### config.mk
export PLATFORM = asap7
export DESIGN_NAME = lsu_mem_ctrl
export DESIGN_NICKNAME = d
export VERILOG_FILES = /design/src/rtl/lsu_mem_ctrl_pkg.sv /design/src/rtl/lsu_lane_align.sv /design/src/rtl/lsu_mem_ctrl.sv
export SDC_FILE = /design/constraint.sdc
export NUM_CORES = 1
export LEC_CHECK = 0
export BUFFER_PORTS_ARGS = -buffer_cell BUFx4_ASAP7_75t_R
export CORE_MARGIN = 1
export CORE_UTILIZATION = 30
export CORNER = WC
export DETAILED_ROUTE_END_ITERATION = 8
export SLEW_MARGIN = 5
export SYNTH_ARGS = -nofsm -noshare
export SYNTH_HDL_FRONTEND = slang
export SYNTH_SLANG_ARGS = --single-unit
### constraint.sdc
# times in ps, capacitances in fF
create_clock -name clk_i -period 1130 [get_ports clk_i]
set_input_delay 113 -clock clk_i [delete_from_list [all_inputs] [get_ports clk_i]]
set_output_delay 113 -clock clk_i [all_outputs]
set_load 3 [all_outputs]
### src/rtl/lsu_mem_ctrl_pkg.sv
// Shared types and constants for the load/store memory controller.
// Holds the data width, RV32I load/store funct3 codes and the controller state encoding.
package lsu_mem_ctrl_pkg;

    localparam int unsigned DATA_WIDTH = 32;

    // Load codes; SB/SH/SW reuse F3_LB/F3_LH/F3_LW.
    localparam logic [2:0] F3_LB  = 3'b000;
    localparam logic [2:0] F3_LH  = 3'b001;
    localparam logic [2:0] F3_LW  = 3'b010;
    localparam logic [2:0] F3_LBU = 3'b100;
    localparam logic [2:0] F3_LHU = 3'b101;

    typedef enum logic [1:0] {
        IDLE,
        ACCESS,
        MERGE,
        RESP
    } lsu_state_e;

    // Unsigned variants only exist for loads.
    function automatic logic f3_illegal(input logic we, input logic [2:0] f3);
        return (f3 == 3'b011) || (f3[2:1] == 2'b11) || (we && f3[2]);
    endfunction

endpackage

### src/rtl/lsu_lane_align.sv
// Byte/half lane steering: extracts and extends load data, and merges sub-word store
// data into a full memory word.
module lsu_lane_align
    import lsu_mem_ctrl_pkg::*;
(
    input  logic [2:0]            funct3,
    input  logic [1:0]            offset,
    input  logic [DATA_WIDTH-1:0] word,
    input  logic [DATA_WIDTH-1:0] wdata,
    output logic [DATA_WIDTH-1:0] load_data_c,
    output logic [DATA_WIDTH-1:0] merge_data_c
);

    logic [7:0]  byte_sel;
    logic [15:0] half_sel;

    // Load lane selection and extension.
    always_comb begin
        byte_sel    = word[7:0];
        half_sel    = offset[1] ? word[31:16] : word[15:0];
        load_data_c = '0;
        case (offset)
            2'd0:    byte_sel = word[7:0];
            2'd1:    byte_sel = word[15:8];
            2'd2:    byte_sel = word[23:16];
            default: byte_sel = word[31:24];
        endcase
        case (funct3)
            F3_LB:   load_data_c = {{(DATA_WIDTH-8){byte_sel[7]}}, byte_sel};
            F3_LH:   load_data_c = {{(DATA_WIDTH-16){half_sel[15]}}, half_sel};
            F3_LW:   load_data_c = word;
            F3_LBU:  load_data_c = {{(DATA_WIDTH-8){1'b0}}, byte_sel};
            F3_LHU:  load_data_c = {{(DATA_WIDTH-16){1'b0}}, half_sel};
            default: load_data_c = '0;
        endcase
    end

    // Store merge: replace only the addressed lane of the current memory word.
    always_comb begin
        merge_data_c = wdata;
        case (funct3)
            F3_LB: begin
                merge_data_c = word;
                case (offset)
                    2'd0:    merge_data_c[7:0]   = wdata[7:0];
                    2'd1:    merge_data_c[15:8]  = wdata[7:0];
                    2'd2:    merge_data_c[23:16] = wdata[7:0];
                    default: merge_data_c[31:24] = wdata[7:0];
                endcase
            end
            F3_LH: begin
                merge_data_c = word;
                if (offset[1]) begin
                    merge_data_c[31:16] = wdata[15:0];
                end else begin
                    merge_data_c[15:0] = wdata[15:0];
                end
            end
            default: merge_data_c = wdata;
        endcase
    end

endmodule

### src/rtl/lsu_mem_ctrl.sv
// Load/store initiator between execute and a combinational-read, sync-write data memory.
// Optional LSU_MISALIGN_TRAP_EN rejects misaligned H/W accesses instead of aligning them down.
module lsu_mem_ctrl
    import lsu_mem_ctrl_pkg::*;
#(
    parameter  int unsigned MEM_SIZE   = 1024,
    localparam int unsigned MEM_ADDR_W = $clog2(MEM_SIZE)
) (
    input  logic                  clk_i,
    input  logic                  rst_ni,
    input  logic                  req_valid_i,
    output logic                  req_ready_o,
    input  logic                  req_we_i,
    input  logic [2:0]            req_funct3_i,
    input  logic [DATA_WIDTH-1:0] req_addr_i,
    input  logic [DATA_WIDTH-1:0] req_wdata_i,
    output logic                  resp_valid_o,
    input  logic                  resp_ready_i,
    output logic [DATA_WIDTH-1:0] resp_rdata_o,
    output logic                  resp_err_o,
    output logic                  mem_we_o,
    output logic [MEM_ADDR_W-1:0] mem_addr_o,
    output logic [DATA_WIDTH-1:0] mem_wdata_o,
    input  logic [DATA_WIDTH-1:0] mem_rdata_i
);

    lsu_state_e state_q, state_d;

    logic                  we_q;
    logic [2:0]            funct3_q;
    logic [1:0]            offset_q;
    logic [DATA_WIDTH-1:0] wdata_q;
    logic                  err_q;

    logic                  req_ready_d;
    logic                  resp_valid_d;
    logic [DATA_WIDTH-1:0] resp_rdata_d;
    logic                  resp_err_d;
    logic                  mem_we_d;
    logic [MEM_ADDR_W-1:0] mem_addr_d;
    logic [DATA_WIDTH-1:0] mem_wdata_d;

    logic                  capture_c;
    logic                  misalign_c;
    logic                  reject_c;
    logic [DATA_WIDTH-1:0] load_data_c;
    logic [DATA_WIDTH-1:0] merge_data_c;

    // Upper address bits beyond the memory are ignored so accesses wrap.
    logic unused_addr_hi;
    assign unused_addr_hi = ^req_addr_i[DATA_WIDTH-1:MEM_ADDR_W];

`ifdef LSU_MISALIGN_TRAP_EN
    assign misalign_c = ((req_funct3_i[1:0] == 2'b10) && (req_addr_i[1:0] != 2'b00))
                     || ((req_funct3_i[1:0] == 2'b01) && req_addr_i[0]);
`else
    assign misalign_c = 1'b0;
`endif

    assign reject_c = f3_illegal(req_we_i, req_funct3_i) || misalign_c;

    lsu_lane_align u_lane_align (
        .funct3       (funct3_q),
        .offset       (offset_q),
        .word         (mem_rdata_i),
        .wdata        (wdata_q),
        .load_data_c  (load_data_c),
        .merge_data_c (merge_data_c)
    );

    // State and registered outputs.
    always_ff @(posedge clk_i or negedge rst_ni) begin
        if (!rst_ni) begin
            state_q      <= IDLE;
            req_ready_o  <= 1'b1;
            resp_valid_o <= 1'b0;
            resp_rdata_o <= '0;
            resp_err_o   <= 1'b0;
            mem_we_o     <= 1'b0;
            mem_addr_o   <= '0;
            mem_wdata_o  <= '0;
        end else begin
            state_q      <= state_d;
            req_ready_o  <= req_ready_d;
            resp_valid_o <= resp_valid_d;
            resp_rdata_o <= resp_rdata_d;
            resp_err_o   <= resp_err_d;
            mem_we_o     <= mem_we_d;
            mem_addr_o   <= mem_addr_d;
            mem_wdata_o  <= mem_wdata_d;
        end
    end

    // Request capture on acceptance.
    always_ff @(posedge clk_i or negedge rst_ni) begin
        if (!rst_ni) begin
            we_q     <= 1'b0;
            funct3_q <= '0;
            offset_q <= '0;
            wdata_q  <= '0;
            err_q    <= 1'b0;
        end else if (capture_c) begin
            we_q     <= req_we_i;
            funct3_q <= req_funct3_i;
            offset_q <= req_addr_i[1:0];
            wdata_q  <= req_wdata_i;
            err_q    <= reject_c;
        end
    end

    // Rejected requests still pass through ACCESS (without touching memory) so every
    // single-access response, including errors, arrives with the same latency.
    always_comb begin
        state_d      = state_q;
        resp_valid_d = resp_valid_o;
        resp_rdata_d = resp_rdata_o;
        resp_err_d   = resp_err_o;
        mem_we_d     = 1'b0;
        mem_addr_d   = mem_addr_o;
        mem_wdata_d  = mem_wdata_o;
        capture_c    = 1'b0;

        case (state_q)
            IDLE: begin
                if (req_valid_i) begin
                    capture_c = 1'b1;
                    state_d   = ACCESS;
                    if (!reject_c) begin
                        mem_addr_d = {req_addr_i[MEM_ADDR_W-1:2], 2'b00};
                        if (req_we_i && (req_funct3_i == F3_LW)) begin
                            mem_we_d    = 1'b1;
                            mem_wdata_d = req_wdata_i;
                        end
                    end
                end
            end
            ACCESS: begin
                if (err_q) begin
                    state_d      = RESP;
                    resp_valid_d = 1'b1;
                    resp_err_d   = 1'b1;
                    resp_rdata_d = '0;
                end else if (!we_q) begin
                    state_d      = RESP;
                    resp_valid_d = 1'b1;
                    resp_err_d   = 1'b0;
                    resp_rdata_d = load_data_c;
                end else if (funct3_q == F3_LW) begin
                    state_d      = RESP;
                    resp_valid_d = 1'b1;
                    resp_err_d   = 1'b0;
                    resp_rdata_d = '0;
                end else begin
                    state_d     = MERGE;
                    mem_we_d    = 1'b1;
                    mem_wdata_d = merge_data_c;
                end
            end
            MERGE: begin
                state_d      = RESP;
                resp_valid_d = 1'b1;
                resp_err_d   = 1'b0;
                resp_rdata_d = '0;
            end
            RESP: begin
                if (resp_ready_i) begin
                    state_d      = IDLE;
                    resp_valid_d = 1'b0;
                end
            end
            default: state_d = IDLE;
        endcase

        req_ready_d = (state_d == IDLE);
    end

endmodule

# == Yosys cells after proc, flatten, opt, wreduce, memory -nomap -nowiden ==
# Cells that the tools add are included.
# totals
regBits,117
in_bits,104
# classes
bitwise_logic,1
eq_ne,20
n_reduce_logical,16
n_mux,45
# ops
cell,count
32-bit two-way mux,9
32-bit one-hot mux with 2 select lines,3
32-bit one-hot mux with 5 select lines,1
16-bit two-way mux,3
8-bit two-way mux,4
8-bit one-hot mux with 3 select lines,1
1-bit two-way mux,18
"2-bit != test, second input constant",7
"3-bit by 2-bit == test with 1-bit output, second input constant",3
"2-bit == test, second input constant",4
2-bit one-hot mux with 4 select lines,1
7-bit AND reduction,1
"3-bit == test, second input constant",2
2-bit zero test,3
3-bit AND reduction,2
"2-bit by 1-bit == test with 1-bit output, second input constant",2
2-bit two-way mux,2
"4-bit != test, second input constant",1
1-bit one-hot mux with 2 select lines,2
2-bit nonzero test,2
"3-bit by 1-bit == test with 1-bit output, second input constant",1
3-bit zero test,1
1-bit one-hot mux with 3 select lines,1
3-bit nonzero test,1
other kinds (5),7

# == Depth between registers and ports, before layout ==
# Gate-level depths: netlist of the first run.
# depth
word_depth,8
depth_mapped,9

# == Hierarchy ==
# A second synthesis of the first run with hierarchy kept.
# hier_totals
cells_unflattened,815
area_unflattened_um2,106.682
# by_module_without_submodules
module,area_per_inst_um2,seq_area_each_um2,n_inst,cells_per_inst
lsu_mem_ctrl,85.147,44.352,1,610
lsu_lane_align,21.535,0.000,1,205

# == Worst setup path before layout of the first run ==
# No wires, ideal clock.
# synth_timing
path_kind,reg2reg
from,reg offset_q[1]
to,reg mem_wdata_o[30]
setup_ps,38.8
setup_slack_ps,697.4
path_stages_with_launch,8
synth_period_minus_slack_ps,432.6
arrival_time_ps,393.8
t_required_ps,1091.2
path_cell_list,DFFASRHQNx1 > BUFx2 > BUFx3 > BUFx2 > OR3x1 > AO21x1 > OA211x2 > OAI22x1
# synth_via
elab_chain_len,8
word_cells_on_any_way,11
# synth_rtl
element,line_no,source
"start, declared",lsu_mem_ctrl.sv:31,logic [1:0] offset_q;
"start signal, assigned",lsu_mem_ctrl.sv:105,offset_q <= req_addr_i[1:0];
"2-bit by 1-bit == test with 1-bit output, or another cell as far along",lsu_lane_align.sv:44,case (offset)
3-bit OR reduction (no line),-,
8-bit two-way mux,lsu_lane_align.sv:44,
32-bit one-hot mux with 2 select lines (*),lsu_lane_align.sv:41,case (funct3)
32-bit two-way mux (*),lsu_mem_ctrl.sv:148,end else if (funct3_q == F3_LW) begin
32-bit two-way mux (*),lsu_mem_ctrl.sv:143,end else if (!we_q) begin
32-bit two-way mux (*),lsu_mem_ctrl.sv:138,if (err_q) begin
32-bit one-hot mux with 2 select lines (*),lsu_mem_ctrl.sv:123,case (state_q)
"end signal, assigned",lsu_mem_ctrl.sv:90,mem_wdata_o <= mem_wdata_d;
"end, declared",lsu_mem_ctrl.sv:23,"output logic [DATA_WIDTH-1:0] mem_wdata_o,"
# Mark *: on every way between the ends. The rest lies on a longest branch, timed or not. The select of a mux whose other input is x is not followed.
# A chain may end at the register's enable or synchronous reset.

# == Final worst setup path of the first run ==
# layout_timing
from,reg state_q[1]
to,reg mem_wdata_o[20]
# layout_via
elab_chain_len,3
word_cells_on_any_way,11
# layout_rtl
element,line_no,source
"start, declared",lsu_mem_ctrl.sv:27,"lsu_state_e state_q, state_d;"
"start signal, assigned",lsu_mem_ctrl.sv:83,state_q <= state_d;
2-bit by 1-bit == test with 1-bit output / 2-bit zero test (equally long branches),lsu_mem_ctrl.sv:123,
2-bit != test (no line) / 2-bit nonzero test (equally long branches),-,
7-bit AND reduction (no line),-,
# Several ways; a longest one is shown, not always the timed one.

==> results.sh, run 1 <==
export IMPL_critical_path_n_buffers_inverters=2
export IMPL_clk_path_buf_depth=2
export IMPL_required_time_of_the_critical_path_ps=1221
export IMPL_vias_per_cell=7.24
export IMPL_worst_skew_pair_late_latency_ps=125
export IMPL_wire_per_inst_um=2.52
export IMPL_synthToLayoutAreaGrowth_pct=23.2
export IMPL_grt_first_pass_wirelength_um=4550
export IMPL_crit_start="state_q[1]$_DFF_PN0_"
export IMPL_finish_utilization=0.375
export IMPL_cts_tree="done"
export IMPL_clock_slew_at_the_register_clock_pins_of_the_worst_setup_and_hold_paths_ps=23
export IMPL_crit_family="buffers and inverters"
export IMPL_drtIter0Drc=263
export IMPL_final_hold_vio_count=0
export IMPL_rsz0062_at_grt="false"
export IMPL_global_route_usage_total=0.0816
export IMPL_cts_resized=0
export IMPL_timing_final_crit_share=0.583
export IMPL_place_detailed_hpwl_um=2230
export IMPL_die_h_um=21.1
export IMPL_worst_setup_path_end_kind="flip-flop"
export IMPL_dr_total_vias=8750
export IMPL_power_leakage_nw=1390
export IMPL_power_mw=0.674
export IMPL_critical_path_slowest_cell="DFFASRHQNx1"
export IMPL_number_of_filler_cells_placed_in_the_layout=1786
export IMPL_timing_critical_path_fanout_max=88
export IMPL_share_of_layout_cells_above_drive_strength_1=0.294
export IMPL_number_of_drc_violations_after_detailed_routing=0
export IMPL_finClkSkew_ps=8.57
export IMPL_max_slew_worst_pin_slew_ps=276
export IMPL_largest_net_degree_at_the_start_of_global_routing=89
export IMPL_hold_class="in2async"
export IMPL_syn_mean_instance_area_um2=0.134
export IMPL_timing_final_setup_violations=0
export IMPL_clock_sinks=117
export IMPL_synth_async_sr_flop_share=1.00
export IMPL_post_route_min_period_ps=659
export IMPL_finalMaxSlewViolations=0
export IMPL_start_util=0.304
export IMPL_nNetsFinal=1159
export IMPL_yosys_register_bits=117
export IMPL_mappedNetlistArea_um2=110
export IMPL_firstDrtPassIters=4
export IMPL_worst_setup_sp_type="flip-flop"
export IMPL_vdd_drop_max_v=0.00163
export IMPL_synth_main_ff_cell="DFFASRHQNx1"
export IMPL_pwr_density_cell_nw_per_um2=4990
export IMPL_ant_nets=0
export IMPL_gpl_final_weighted_congestion=0.558
export IMPL_cts_made_buffers=17
export IMPL_port_buffers=157
export IMPL_r2r_slack_ps=471
export IMPL_drt_total_wl_um=3040
export IMPL_pin_count=182
export IMPL_post_cts_repair_setup_buffers=0
export IMPL_first_global_vias=7872
export IMPL_crit_path_frequent_cell="BUFx6f"
export IMPL_placeableCoreArea_um2=360
export IMPL_timing_slew_headroom=0.137
export IMPL_timing_fmax_mhz=1520
export IMPL_status="finished, final reports clean"
export IMPL_number_of_max_cap_violations=0
export IMPL_grt_ovfl_total=0
export IMPL_diodes=0
export IMPL_finalSetupTns_ps=0
export IMPL_syn_inst=818
export IMPL_synth_warnings=1
export IMPL_placement_rows=70
export IMPL_setup_worst_path_class="reg2reg"
export IMPL_maximum_cell_stage_delay_along_the_critical_path_ps=130
export IMPL_post_synth_num_cell_types=29
export IMPL_synth_seq_area_share=0.405
export IMPL_die_area_um2=446
export IMPL_clock_tree_htree_level_count=4
export IMPL_worstPathArrival_ps=750
export IMPL_ctsRootBufferMaster="BUFx4"
export IMPL_worst_reg2reg_startpoint="state_q[1]$_DFF_PN0_"
export IMPL_critical_path_cell_chain="AND3x1 > BUFx6f > AND5x1 > AO21x2 > BUFx6f > OA21x2 > AO21x1"
export IMPL_floorplan_die_width_um=21.1
## through the flow
step	cells	area (um^2)	setup slack, ps	hold slack, ps
3_3_place_gp	1175	130	484	82.5
6_report	1208	135	471	10.7
3_5_place_dp	1175	130	481	83.5
2_1_floorplan	935	115	697	70.2
5_1_grt	1208	135	444	7.83
4_1_cts	1207	135	477	2.78
## cell families (layout without fill, tap and decap cells)
| family | after synthesis | count (layout) | synth area share |
|---|---|---|---|
| AO/OA/AOI/OAI | 335 | 335 | 0.338 |
| AND/OR/NAND/NOR | 200 | 200 | 0.161 |
| buffers and inverters | 164 | 297 | 0.0949 |
| flip-flops | 117 | 117 | 0.405 |
| other | 2 | 119 | 0.000799 |
## power by group
part	switching, mW	internal (mW)	leakage (nW)	total (mW)
clock network	0.0407	0.0696	104	0.110
registers	0.0389	0.153	264	0.192
logic	0.195	0.176	1020	0.372
## flip-flops by register name, indices dropped and copies added (netlist names), 2 cells and up
name,count
state_q,2
offset_q,2
mem_addr_o,8
funct3_q,3
resp_rdata_o,32
mem_wdata_o,32
wdata_q,32
## cell usage in the layout (no fill, tap or decap), drive strengths merged
| cell | count |
|---|---|
| AOI22 | 1 |
| AND2 | 40 |
| OR2 | 9 |
| OA211 | 27 |
| AOI21 | 18 |
| AO22 | 15 |
| OR3 | 20 |
| AO222 | 1 |
| OA21 | 34 |
| INV | 102 |
| AO32 | 8 |
| OAI21 | 43 |
| TIELO | 2 |
| AND3 | 28 |
| NOR2 | 49 |
| AO21 | 126 |
| DFFASRHQN | 117 |
| AO221 | 22 |
| BUF | 195 |
| OAI22 | 40 |
| NOR3 | 1 |
| TIEHI | 117 |
| AND5 | 1 |
| NAND2 | 52 |
## worst paths after layout
| path | endpoint | depth (start not counted) |
|---|---|---|
| setup reg to reg | mem_wdata_o[20]$_DFFE_PN0P_ | 7 |
| min in group clk_i | req_ready_o$_DFF_PN1_ | 3 |
| max in group asynchronous | req_ready_o$_DFF_PN1_ | 2 |
| hold / removal | resp_rdata_o[25]$_DFFE_PN0P_ | 1 |
| setup / recovery | mem_wdata_o[20]$_DFFE_PN0P_ | 7 |
| hold reg to reg | resp_rdata_o[17]$_DFFE_PN0P_ | 1 |
## metal layers
metal,wire [um],global-route usage,share of wire,vias to the layer above
M1,-,-,-,3187
M3,1420,0.152,0.47,552
M4,317,0.0314,0.10,114
M7,0,0,0,-
M5,167,0.0332,0.055,2
M6,0,0,0,0
M2,1140,0.185,0.37,4895
## final cells by class
| type | instances | area [um^2] | share of cell area |
|---|---|---|---|
| Multi-Input combinational cell | 535 | 54.7 | 0.405 |
| Clock buffer | 26 | 4.83 | 0.0358 |
| Inverter | 96 | 4.21 | 0.0312 |
| Tie cell | 119 | 5.21 | 0.0386 |
| Clock inverter | 6 | 0.437 | 0.00324 |
| Tap cell | 140 | 4.08 | 0.0302 |
| Timing Repair Buffer | 169 | 17.2 | 0.127 |
| Sequential cell | 117 | 44.4 | 0.329 |
## cell usage after synthesis (18+ instances only)
cell type	instances	area share
AND2x2	39	0.031
AND3x1	28	0.022
AO21x1	125	0.10
AO221x1	22	0.029
AOI21x1	18	0.019
BUFx2	47	0.031
DFFASRHQNx1	117	0.40
INVx1	96	0.038
NAND2x1	52	0.042
NOR2x1	49	0.039
OA211x2	27	0.029
OA21x2	34	0.032
OAI21x1	43	0.046
OAI22x1	40	0.053
OR3x1	20	0.016
## timing repair
item / 4_1_cts / 5_1_grt
hold buffers: 0 / 1
endpoints found under the hold margin: 0 / 1
setup endpoints to repair: 0 / 0
(Power assumes the default switching activity.)
==> inputs of run 2 (changes only) <==
--- a/config.mk
+++ b/config.mk
@@ -5,6 +5,7 @@
 export SDC_FILE = /design/constraint.sdc
 export NUM_CORES = 1
 export LEC_CHECK = 0
+export ABC_AREA = 1
 export BUFFER_PORTS_ARGS = -buffer_cell BUFx4_ASAP7_75t_R
 export CORE_MARGIN = 1
 export CORE_UTILIZATION = 30
==> constraint.sdc (replaced) <==
# times in ps, capacitances in fF
create_clock -name clk_i -period 660 [get_ports clk_i]
set_input_delay 66 -clock clk_i [delete_from_list [all_inputs] [get_ports clk_i]]
set_output_delay 66 -clock clk_i [all_outputs]
set_load 3 [all_outputs]
==> results.sh, run 2 <==
export IMPL_drt_total_wl_um=3640
export IMPL_yosys_register_bits=117
export IMPL_gpl_final_weighted_congestion=0.587
export IMPL_diodes=0
export IMPL_preCtsSetupSlack_ps=88.4
export IMPL_critical_path_slowest_cell="DFFASRHQNx1"
export IMPL_yosys_area_top_type_share=0.343
export IMPL_worst_setup_path_end_kind="flip-flop"
export IMPL_timing_critical_path_fanout_max=33
export IMPL_clock_sinks=117
export IMPL_finClkSkew_ps=8.72
export IMPL_worstPathArrival_ps=660
export IMPL_start_util=0.304
export IMPL_hold_path_startpoint="req_funct3_i[2]"
export IMPL_synth_warnings=1
export IMPL_ant_nets=0
export IMPL_r2r_slack_ps=91
export IMPL_port_buffers=157
export IMPL_die_h_um=22.8
export IMPL_layout_setup_ws_ps=91.1
export IMPL_final_hold_vio_count=0
export IMPL_cts_made_buffers=17
export IMPL_die_area_um2=518
export IMPL_maximum_cell_stage_delay_along_the_critical_path_ps=131
export IMPL_number_of_max_cap_violations=0
export IMPL_fin_area_um2=161
export IMPL_synth_main_ff_cell="DFFASRHQNx1"
export IMPL_status="finished, final reports clean"
export IMPL_first_global_vias=9352
export IMPL_firstDrtPassIters=4
export IMPL_global_route_usage_total=0.0859
export IMPL_critical_path_cell_chain="AND2x4 > NAND2x1 > INVx2 > OA21x2 > NOR3x1 > OAI21x1"
export IMPL_postPlaceCellArea_um2=151
export IMPL_cts_hold_fix_buffers=54
export IMPL_worst_reg2reg_startpoint="funct3_q[1]$_DFFE_PN0P_"
export IMPL_dr_total_vias=10200
export IMPL_floorplan_die_width_um=22.8
export IMPL_post_cts_repair_setup_buffers=0
export IMPL_clock_tree_htree_level_count=4
export IMPL_mappedNetlistArea_um2=129
export IMPL_grt_ovfl_total=0
export IMPL_power_mw=1.33
export IMPL_most_common_layout_cells="160 x AO21x1, 157 x BUFx4, 138 x OAI21x1"
export IMPL_placeableCoreArea_um2=426
export IMPL_synth_area_leaders="DFFASRHQNx1 34%, OAI21x1 12%, AO21x1 11%"
export IMPL_rsz0062_at_grt="false"
export IMPL_synth_seq_area_share=0.343
export IMPL_number_of_drc_violations_after_detailed_routing=0
export IMPL_synth_async_sr_flop_share=1.00
export IMPL_worst_setup_sp_type="flip-flop"
export IMPL_syn_inst=1036
export IMPL_largest_registers="mem_wdata_o: 32 flops, resp_rdata_o: 32 flops, wdata_q: 32 flops"
export IMPL_power_leakage_nw=1690
export IMPL_timing_final_setup_violations=0
export IMPL_timing_fmax_mhz=1760
export IMPL_required_time_of_the_critical_path_ps=751
export IMPL_yosys_top_cells_count="161 x AO21x1, 138 x OAI21x1, 131 x NOR2x1"
export IMPL_wire_per_inst_um=2.42
export IMPL_max_slew_worst_pin_slew_ps=242
export IMPL_share_of_layout_cells_above_drive_strength_1=0.242
export IMPL_min_delay_worst_endpoint="funct3_q[2]$_DFFE_PN0P_"
export IMPL_cts_tree="done"
export IMPL_largest_net_degree_at_the_start_of_global_routing=81
export IMPL_place_detailed_hpwl_um=2750
export IMPL_r2r_end="resp_rdata_o[30]$_DFFE_PN0P_"
export IMPL_post_synth_num_cell_types=30
export IMPL_clk_path_buf_depth=2
export IMPL_finalSetupTns_ps=0
export IMPL_pwr_density_cell_nw_per_um2=8240
export IMPL_post_route_min_period_ps=569
export IMPL_finalMaxSlewViolations=0
export IMPL_clock_slew_at_the_register_clock_pins_of_the_worst_setup_and_hold_paths_ps=21
export IMPL_syn_mean_instance_area_um2=0.125
export IMPL_worst_skew_pair_late_latency_ps=128
export IMPL_hold_class="in2reg"
export IMPL_ctsRootBufferMaster="BUFx4"
export IMPL_reg2reg_depth=6
export IMPL_final_common_cell="AO21x1"
export IMPL_setup_worst_path_class="reg2reg"
export IMPL_yosysTopAreaCell="DFFASRHQNx1"
export IMPL_vias_per_cell=6.77
export IMPL_post_synth_top_count_cell="AO21x1"
export IMPL_timing_final_crit_share=0.862
export IMPL_timing_slew_headroom=0.244
export IMPL_placement_rows=76
export IMPL_drtIter0Drc=276
export IMPL_nNetsFinal=1444
export IMPL_worstHoldPathCells=3
export IMPL_pin_count=182
export IMPL_vdd_drop_max_v=0.00306
export IMPL_grt_first_pass_wirelength_um=5380
export IMPL_synthToLayoutAreaGrowth_pct=24.4
run 2: changes by cell type after synthesis, moves of 16 or more:
cell and delta:
AND2x2 -24, AO21x1 +36, AO221x1 -22, AOI211x1 +17, INVx1 +28, NAND2x1 +37
NAND3x1 +35, NOR2x1 +82, OA211x2 -27, OA21x2 -16, OAI21x1 +95, OAI22x1 -40
run 2: layout make-up:
type	instances	area [um^2]
fillers	2188	265
multi-input cells	708	72.8
flip-flops and latches	117	44.4
repair buffers	246	23.0
inverters	131	5.89
tie cells	119	5.21
clock buffers	27	5.13
well taps	152	4.43
clock inverters	1	0.0729
run 2: logic make-up after synthesis:
family / count (synthesis) / synth area share
AO/OA/AOI/OAI: 358 / 0.293
XOR/XNOR: 1 / 0.00124
buffers and inverters: 209 / 0.0939
flip-flops: 117 / 0.343
other: 2 / 0.000676
AND/OR/NAND/NOR: 349 / 0.268
run 2: worst max-delay path: cells and delay by family, from the launching register on:
family	cells	cell delay, ps
AO/OA/AOI/OAI	2	142
buffers and inverters	1	62
AND/OR/NAND/NOR	3	194
flip-flops	1	131
run 2: power breakdown:
group	internal (mW)	leakage, nW	switching [mW]	total (mW)
Clock	0.125	105	0.0650	0.190
Sequential	0.253	255	0.0611	0.314
Combinational	0.335	1330	0.485	0.821
run 2: per-layer routing:
metal,up-vias,global-route usage,routed length [um]
M7,-,0,0
M6,0,0,0
M5,0,0.0271,151
M4,109,0.0260,304
M3,517,0.170,1770
M2,5655,0.197,1410
M1,3880,-,-
run 2: worst max path at each step:
stage / from / endpoint
2_1_floorplan: funct3_q[0]$_DFFE_PN0P_ / resp_rdata_o[0]$_DFFE_PN0P_
3_3_place_gp: funct3_q[1]$_DFFE_PN0P_ / resp_rdata_o[30]$_DFFE_PN0P_
3_5_place_dp: funct3_q[1]$_DFFE_PN0P_ / resp_rdata_o[30]$_DFFE_PN0P_
4_1_cts: funct3_q[1]$_DFFE_PN0P_ / resp_rdata_o[30]$_DFFE_PN0P_
5_1_grt: funct3_q[1]$_DFFE_PN0P_ / resp_rdata_o[30]$_DFFE_PN0P_
6_report: funct3_q[1]$_DFFE_PN0P_ / resp_rdata_o[30]$_DFFE_PN0P_
run 2: stage by stage:
stage          hold WS (ps)  cells   util
2_1_floorplan          23.2   1153      -
3_3_place_gp            101   1409  0.355
3_5_place_dp            101   1409  0.355
4_1_cts              0.0898   1491  0.376
5_1_grt               0.463   1501  0.378
6_report               9.58   1501  0.378
